## config.mk

```make
export PLATFORM = asap7
export DESIGN_NAME = cnt_seq_sat_inc
export DESIGN_NICKNAME = d
export VERILOG_FILES = /design/src/rtl/cnt_seq_sat_inc.sv
export SDC_FILE = /design/constraint.sdc
export NUM_CORES = 1
export LEC_CHECK = 0
export BUFFER_PORTS_ARGS = -buffer_cell BUFx2_ASAP7_75t_R
export CAP_MARGIN = 20
export CORE_AREA = 1 1 5.1 5.3
export CORNER = BC
export DETAILED_ROUTE_END_ITERATION = 10
export DIE_AREA = 0 0 6.1 6.3
export GPL_TIMING_DRIVEN = 0
export SLEW_MARGIN = 30
export SYNTH_ARGS = -nofsm -noshare
export SYNTH_HDL_FRONTEND = slang
export SYNTH_SLANG_ARGS = --single-unit
export TNS_END_PERCENT = 10
```

## constraint.sdc

```tcl
# times in ps, capacitances in fF
create_clock -name vclk -period 230
set_input_delay 23 -clock vclk [all_inputs]
set_output_delay 23 -clock vclk [all_outputs]
set_load 5 [all_outputs]
```

## src/rtl/cnt_seq_sat_inc.sv

```systemverilog
// Saturating incrementer: nxt_o = val_i + 1 when en_i and val_i < MAX,
// otherwise val_i unchanged. Purely combinational.
module cnt_seq_sat_inc #(
  parameter int             W   = 8,
  parameter logic [W-1:0]   MAX = {W{1'b1}}
) (
  input  logic [W-1:0] val_i,
  input  logic         en_i,
  output logic [W-1:0] nxt_o
);

  // Increment unless disabled or already at the ceiling
  always_comb begin
    nxt_o = val_i;
    if (en_i && (val_i != MAX)) begin
      nxt_o = val_i + {{(W-1){1'b0}}, 1'b1};
    end else begin
      nxt_o = val_i;
    end
  end

endmodule

```

==> impl_metrics.csv, run 1 <==
group,metric,value,unit
power_and_ir_drop,netSwitchingFraction,55.03,%
power_and_ir_drop,total_power,29.02,µW
final_layout,multi_input_area,2.858,µm²
timing,grt_setup_unrepaired,"false",
global_route,grt_max_degree,6,
timing,setup_viol,0,
worst_setup_path,cpMaxStageDelayCell,"AND5x2",
drt,drt_drc_violations_left,0,
power_and_ir_drop,p_leak,2.694,nW
synthesis,syn-mean-instance-area,0.1120,µm²
final_layout,layout-drive-gt1-share,56.82,%
run,drv_cap,0,
timing,hold_viol,0,
synthesis,syn-num-nets,37,
outcome,outcome,"finished clean",
timing,relSlewSlack,90.29,%
worst_setup_path,start_kind,"primary input",
synthesis,synth_warnings,1,
final_layout,num-clock-buffers,0,
synthesis,synth_area_leader_cell,"AO21x1",
global_route,globalRoute.totalOverflow,0,
final_layout,nNetsFinal,55,
timing,min_period,165.2,ps
global_route,grt_pass1_wl,121,µm
final_layout,regArea,0,µm²
floorplanning,io_pins,17,
place,hpwlAfterDp,66.50,µm
worst_setup_path,arrival,142,ps
worst_setup_path,critPathMaxFanout,5,
worst_setup_path,crit_top_cell,"BUFx2",
worst_setup_path,worstPathCellList,"BUFx2 > AND5x2 > AOI211x1 > XOR2x2 > BUFx2",
timing,min_period_over_period,71.82,%
floorplanning,design.core.area,16.40,µm²
worst_setup_path,worstPathRequired,207,ps
drt,ant_nets,0,
global_route,first_global_vias,313,
synthesis,syn_inst,28,
place,gp_congestion,0.4573,
place,dp.cells,74,
worst_setup_path,end_kind,"output port",
power_and_ir_drop,p_clk_share,0,%
final_layout,area_growth_syn_to_layout,65.10,%
final_layout,n_fill_cell,97,
timing,slew_violations,0,
floorplanning,die-area,38.43,µm²
floorplanning,start_util,19.11,%
synthesis,ys_seq_area_share,0,%
worst_setup_path,path_class,"primary input to output port",
drt,finalWirelength,77,µm
timing,worstMarginPinSlew,31.06,ps
drt,vias_per_cell,4.162,
power_and_ir_drop,power.net_switching,15.97,µW
power_and_ir_drop,combPwrFrac,100.0,%
synthesis,yosys.area.top_type_share,16.74,%
drt,dr_total_vias,308,
floorplanning,rows,15,
final_layout,diodes,0,
worst_setup_path,slowest_delay,32,ps
cts,ctsResizeCount,0,
cts,postCtsSetupRepairBufs,0,
power_and_ir_drop,seqPwrFrac,0,%
drt,wl_per_cell,1.041,µm
power_and_ir_drop,vdd_ir_drop_max,581.2,µV
timing,max_freq,6054,MHz
floorplanning,die_x,6.100,µm
place,portBuffers,16,
final_layout,n_sequential_cell,0,
floorplanning,die_h,6.300,µm
worst_hold_path,hold_path.class,"primary input to output port",
global_route,track_usage,2.305,%
power_and_ir_drop,p_int,13.05,µW
cts,cts_hold_buf,0,
power_and_ir_drop,powerDensity,5607,nW/µm²
final_layout,layoutNonFillerInstCount,74,
synthesis,syn_area,3.135,µm²
drt,drt_iter0_markers,0,
synthesis,yosys-top-cells-area,"AO21x1, NAND3x1, XNOR2x2, AND5x2, OA21x2",
synthesis,synth_cell_types,16,
timing,tns,0,ps
drt,first_pass_iters,1,
[power by group through the flow]
stage          Sequential [mW]  Clock, mW  Combinational [mW]
5_1_grt                      0          0              0.0301
3_3_place_gp                 0          0              0.0291
3_5_place_dp                 0          0              0.0292
6_report                     0          0              0.0290
4_1_cts                      0          0              0.0293
2_1_floorplan                0          0              0.0179
[worst max-delay path: cells and delay by family]
family / cells / cell delay (ps)
xor gates and xnor gates: 1 / 29
AOI/OAI and AO/OA: 1 / 21
buffers and inverters: 2 / 35
and+or+nand+nor: 1 / 32
[through the flow]
stage | util, % | setup WS, ps | hold slack, ps | instance area [µm²]
after CTS | 31.56 | 64.39 | 88.67 | 5.176
after detailed placement | 31.56 | 64.66 | 88.27 | 5.176
after global placement | 31.56 | 64.58 | 88.77 | 5.176
after global routing | 31.56 | 61.87 | 90.07 | 5.176
after floorplan | - | 97.70 | 65.64 | 3.135
final | 31.56 | 64.81 | 88.69 | 5.176
[worst paths after layout]
check,from,to,slack (ps),cells past startpoint
worst max-delay path,val_i[0],nxt_o[4],65,5
worst min-delay path,val_i[7],nxt_o[7],89,3
[cells by family (layout without fill, tap and decap cells)]
family / after synthesis / in the layout / synth area share [%]
and+or+nand+nor: 11 / 11 / 43.26
AOI/OAI and AO/OA: 10 / 10 / 32.56
buffers and inverters: 4 / 20 / 8.837
xor gates and xnor gates: 3 / 3 / 15.35
[Yosys cell counts]
cell type,number
AOI21x1,1
AND2x2,1
NAND3x1,2
AOI211x1,1
INVx1,3
OA21x2,2
BUFx6f,1
AO21x1,6
AND5x2,1
NAND2x1,2
XOR2x2,1
AND3x1,2
AND3x2,1
XNOR2x2,2
OR5x1,1
NOR2x1,1
[metal layers]
layer  GRT usage (%)  wire length (µm)  vias up
M2             4.781                28      148
M1                 -                 -      134
M3             3.906                30       17
M4             1.491                10        9
M7                 0                 0        -
M6                 0                 0        0
M5             1.306                 7        0
[cell type report]
class                      instances  area share (%)
buffer                             1           2.817
multi-input combinational         24           55.21
inverter                           3           2.535
tap                               30           16.90
timing repair buffer              16           22.54
[cell usage in the layout, fill, tap and decap left out, drive strengths merged, types with 2 or more instances in the layout]
master / netlist / routed
BUF: 1 / 17
AO21: 6 / 6
INV: 3 / 3
AND3: 3 / 3
NAND3: 2 / 2
OA21: 2 / 2
NAND2: 2 / 2
XNOR2: 2 / 2
No activity file was read; power rests on OpenSTA's default activity.
==> run 2, diff against run 1 <==
==> constraint.sdc (replaced) <==
# times in ps, capacitances in fF
create_clock -name vclk -period 150
set_input_delay 15 -clock vclk [all_inputs]
set_output_delay 15 -clock vclk [all_outputs]
set_load 5 [all_outputs]
==> run 2 against run 1 <==
  * Hold slack got worse by 16 ps
  * Non-clock buffer count rose by 1
  * First-iteration DRC count did not move
  * Power rose by 54%
  * Worst setup slack got worse by 60 ps
  * Via count rose by 1.6%
  * Critical path type unchanged
  * Critical endpoint unchanged
  * Largest cell class unchanged
  * Largest power group unchanged
==> impl_metrics.csv, run 2 (synthesis gave the netlist of run 1 again) <==
group,metric,value,unit
outcome,outcome,"finished clean",
worst_setup_path,path_delay_family,"buffers and inverters",
power_and_ir_drop,seqPwrFrac,0,%
timing,grt_setup_unrepaired,"false",
worst_hold_path,hold_path.class,"primary input to output port",
floorplanning,start_util,19.11,%
worst_setup_path,end_kind,"output port",
drt,drt_iter0_markers,0,
place,hpwlAfterDp,66.50,µm
final_layout,mostFrequentLayoutCells,"BUFx2, AO21x1, INVx1",
power_and_ir_drop,power.net_switching,24.49,µW
final_layout,nNetsFinal,56,
drt,wl_per_cell,1.000,µm
worst_setup_path,worstPathCellList,"BUFx2 > AND5x2 > AOI211x1 > XOR2x2 > BUFx2",
power_and_ir_drop,p_leak,2.792,nW
timing,max_freq,6893,MHz
final_layout,n_sequential_cell,0,
place,placed_area,5.176,µm²
worst_setup_path,path_class,"primary input to output port",
final_layout,regArea,0,µm²
drt,vias_per_cell,4.173,
final_layout,utilization,32.09,%
worst_setup_path,crit_top_cell,"BUFx2",
worst_setup_path,critPathMaxFanout,5,
global_route,first_global_vias,313,
global_route,globalRoute.totalOverflow,0,
global_route,grt_pass1_wl,121,µm
floorplanning,die-area,38.43,µm²
drt,finalWirelength,75,µm
timing,hold_viol,0,
power_and_ir_drop,p_clk_share,0,%
drt,drt_drc_violations_left,0,
timing,tns,0,ps
timing,min_period,145.1,ps
final_layout,area_growth_syn_to_layout,67.89,%
power_and_ir_drop,netSwitchingFraction,54.78,%
run,drv_cap,0,
final_layout,n_fill_cell,98,
place,portBuffers,16,
drt,first_pass_iters,1,
floorplanning,io_pins,17,
timing,slew_violations,0,
global_route,track_usage,2.305,%
worst_setup_path,arrival,130,ps
worst_setup_path,cpMaxStageDelayCell,"AND5x2",
drt,dr_total_vias,313,
timing,worstMarginPinSlew,29.18,ps
cts,cts_hold_buf,0,
floorplanning,die_h,6.300,µm
final_layout,num-clock-buffers,0,
power_and_ir_drop,p_int,20.21,µW
place,dp_slack,0.6592,ps
floorplanning,rows,15,
final_layout,final_common_cell,"BUFx2",
timing,relSlewSlack,90.88,%
timing,hold_ws,72.69,ps
floorplanning,design.core.area,16.40,µm²
floorplanning,die_x,6.100,µm
power_and_ir_drop,powerDensity,8493,nW/µm²
place,gp_congestion,0.4573,
worst_hold_path,hp-start,"val_i[7]",
power_and_ir_drop,combPwrFrac,100.0,%
worst_setup_path,start_kind,"primary input",
worst_setup_path,worstPathRequired,135,ps
drt,ant_nets,0,
final_layout,diodes,0,
final_layout,fin_area,5.263,µm²
worst_setup_path,slowest_delay,32,ps
worst_setup_path,critPathLaunch,"val_i[0]",
timing,min_period_over_period,96.72,%
final_layout,layout-drive-gt1-share,57.78,%
worst_setup_path,path_buf_inv,2,
timing,setup_viol,0,
global_route,grt_max_degree,6,
power_and_ir_drop,vdd_ir_drop_max,892.1,µV
timing,final.setup.worst_slack,4.923,ps
==> run 2: cell types whose count changed in the layout (fill, tap and decap cells not counted) <==
cell   delta
BUFx3     +1
==> run 2: path summary, 6_finish.rpt <==
check / endpoint / slack (ps) / cells after the start
max: nxt_o[4] / 5 / 5
min: nxt_o[7] / 73 / 3
==> run 2: layout make-up <==
cell class / count / area [µm²] / share of cell area [%]
multi-input combinational: 24 / 2.858 / 54.29
timing repair buffer: 17 / 1.254 / 23.82
tap: 30 / 0.8748 / 16.62
buffer: 1 / 0.1458 / 2.770
inverter: 3 / 0.1312 / 2.493
==> run 2: through the flow <==
stage          total power [mW]  std cells
3_5_place_dp            0.04479         74
4_1_cts                 0.04489         74
5_1_grt                 0.04641         75
6_report                0.04470         75
3_3_place_gp            0.04468         74
2_1_floorplan           0.02740         28
==> run 2: power groups by stage <==
stage	sequential, mW	combinational, mW	clock, mW
after floorplan	0	0.0274	0
after global placement	0	0.0447	0
after detailed placement	0	0.0448	0
after CTS	0	0.0449	0
after global routing	0	0.0464	0
final	0	0.0447	0
==> run 2: timing repair <==
item / 4_1_cts / 5_1_grt
endpoints found under the setup margin: 0 / 1
setup buffers: 0 / 1
resized for setup: 0 / 0
==> run 2: per-layer routing <==
layer | vias to the layer above | wire, µm | GRT usage (%)
M1 | 137 | - | -
M2 | 150 | 27 | 4.781
M3 | 17 | 30 | 3.906
M4 | 9 | 10 | 1.491
M5 | 0 | 7 | 1.306
M6 | 0 | 0 | 0
M7 | - | 0 | 0
==> run 3, diff against run 2 <==
--- a/config.mk
+++ b/config.mk
@@ -12,6 +12,7 @@
 export DETAILED_ROUTE_END_ITERATION = 10
 export DIE_AREA = 0 0 6.1 6.3
 export GPL_TIMING_DRIVEN = 0
+export REMOVE_ABC_BUFFERS = 1
 export SLEW_MARGIN = 30
 export SYNTH_ARGS = -nofsm -noshare
 export SYNTH_HDL_FRONTEND = slang
==> run 3 against run 2 <==
  * Clock-buffer cell count did not move
  * Flip-flop and latch count is the same
  * Fmax increased by 0.33%
  * Critical path type unchanged
  * Global-route usage shrank 0.17 points
  * Highest routed layer unchanged
  * Sequential share of layout area did not move
  * Critical path depth unchanged
  * Non-clock buffer count is the same
  * Die area stayed put
==> impl_metrics.csv, run 3 (synthesis gave the netlist of run 1 again) <==
group,metric,value,unit
drt,ant_nets,0,
worst_hold_path,hold-path-endpoint,"nxt_o[7]",
worst_setup_path,critPathLaunch,"val_i[0]",
drt,dr_total_vias,303,
timing,min_period_over_period,96.40,%
final_layout,final_common_cell,"BUFx2",
global_route,globalRoute.totalOverflow,0,
run,drv_cap,0,
drt,wl_per_cell,0.9067,µm
timing,tns,0,ps
place,gp_congestion,0.4806,
floorplanning,die_x,6.100,µm
place,portBuffers,17,
timing,hold_viol,0,
final_layout,fin_area,5.190,µm²
floorplanning,die_h,6.300,µm
final_layout,diodes,0,
worst_setup_path,worstPathRequired,135,ps
drt,first_pass_iters,2,
drt,drt_iter0_markers,1,
floorplanning,die-area,38.43,µm²
worst_setup_path,critPathMaxFanout,5,
power_and_ir_drop,vdd_ir_drop_max,1134,µV
timing,max_freq,6916,MHz
worst_setup_path,path_class,"primary input to output port",
final_layout,layout-drive-gt1-share,57.78,%
worst_hold_path,hold_path.class,"primary input to output port",
final_layout,area_growth_syn_to_layout,65.57,%
global_route,grt_max_degree,6,
final_layout,n_sequential_cell,0,
place,placed_area,5.103,µm²
place,hpwlAfterDp,61.50,µm
drt,drt_drc_violations_left,0,
drt,finalWirelength,68,µm
cts,ctsResizeCount,0,
timing,min_period,144.6,ps
final_layout,nNetsFinal,56,
final_layout,layoutNonFillerInstCount,75,
global_route,grt_pass1_wl,114,µm
timing,slew_violations,0,
power_and_ir_drop,p_leak,2.705,nW
final_layout,n_fill_cell,95,
final_layout,num-clock-buffers,0,
final_layout,regArea,0,µm²
timing,relSlewSlack,91.32,%
floorplanning,io_pins,17,
place,dp.cells,74,
worst_hold_path,worstHoldPathCells,3,
final_layout,mostFrequentLayoutCells,"BUFx2, AO21x1, INVx1",
floorplanning,rows,15,
timing,grt_setup_unrepaired,"false",
worst_setup_path,start_kind,"primary input",
outcome,outcome,"finished clean",
global_route,first_global_vias,292,
floorplanning,design.core.area,16.40,µm²
timing,worstMarginPinSlew,27.79,ps
worst_setup_path,end_kind,"output port",
drt,vias_per_cell,4.040,
final_layout,multi_input_area,2.858,µm²
global_route,track_usage,2.133,%
worst_setup_path,arrival,130,ps
timing,setup_viol,0,
power_and_ir_drop,powerDensity,8424,nW/µm²
worst_hold_path,hp-start,"val_i[7]",
floorplanning,start_util,19.11,%
-- run 3: cell types whose count changed in the layout (fill, tap and decap cells not counted) --
cell	before	now
BUFx6f	1	0
BUFx2	16	17
-- run 3: metal layers --
layer  routed length (µm)  GRT usage (%)  share of wire, %  up-vias
M4                     16          2.179                24        4
M1                      -              -                 -      136
M2                     25          4.985                37      142
M3                     21          3.011                31       21
M7                      0              0                 0        -
M6                      0              0                 0        0
M5                      3         0.6529               4.4        0
-- run 3: power by group --
group / total [mW] / leakage [nW] / switching (mW) / internal, mW
Clock: 0 / 0 / 0 / 0
Combinational: 0.0437 / 2.70 / 0.0243 / 0.0194
Sequential: 0 / 0 / 0 / 0
Total: 0.0437 / 2.70 / 0.0243 / 0.0194
-- run 3: cell type report --
class / count / share of cell area (%)
inverter: 3 / 2.528
multi-input combinational: 24 / 55.06
tap: 30 / 16.85
timing repair buffer: 18 / 25.56
-- run 3: worst max-delay path by stage --
| stage | end | slack (ps) | cells after the start |
|---|---|---|---|
| after detailed placement | nxt_o[4] | 1 | 5 |
| final | nxt_o[4] | 5 | 5 |
| after global routing | nxt_o[4] | 0.7 | 5 |
| after floorplan | nxt_o[4] | 34 | 3 |
| after CTS | nxt_o[4] | 1 | 5 |
| after global placement | nxt_o[4] | 1 | 5 |
-- run 3: critical path, stage by stage --
cell	delay, ps
BUFx2	17
AND5x2	32
AOI211x1	18
XOR2x2	28
BUFx2	19
-- run 3: timing repair --
item                       CTS  global route
setup buffers                0             1
hold buffers                 0             0
setup endpoints to repair    0             1
-- run 3: stage by stage --
stage                     util (%)  hold WS (ps)  total power [mW]  setup WS [ps]
after floorplan                  -         49.64           0.02513          33.70
after global placement       31.11         72.65           0.04386          1.442
after detailed placement     31.11         72.52           0.04384          1.202
after CTS                    31.11         72.88           0.04393          1.178
after global routing         31.64         73.56           0.04556         0.6530
final                        31.64         72.63           0.04372          5.407
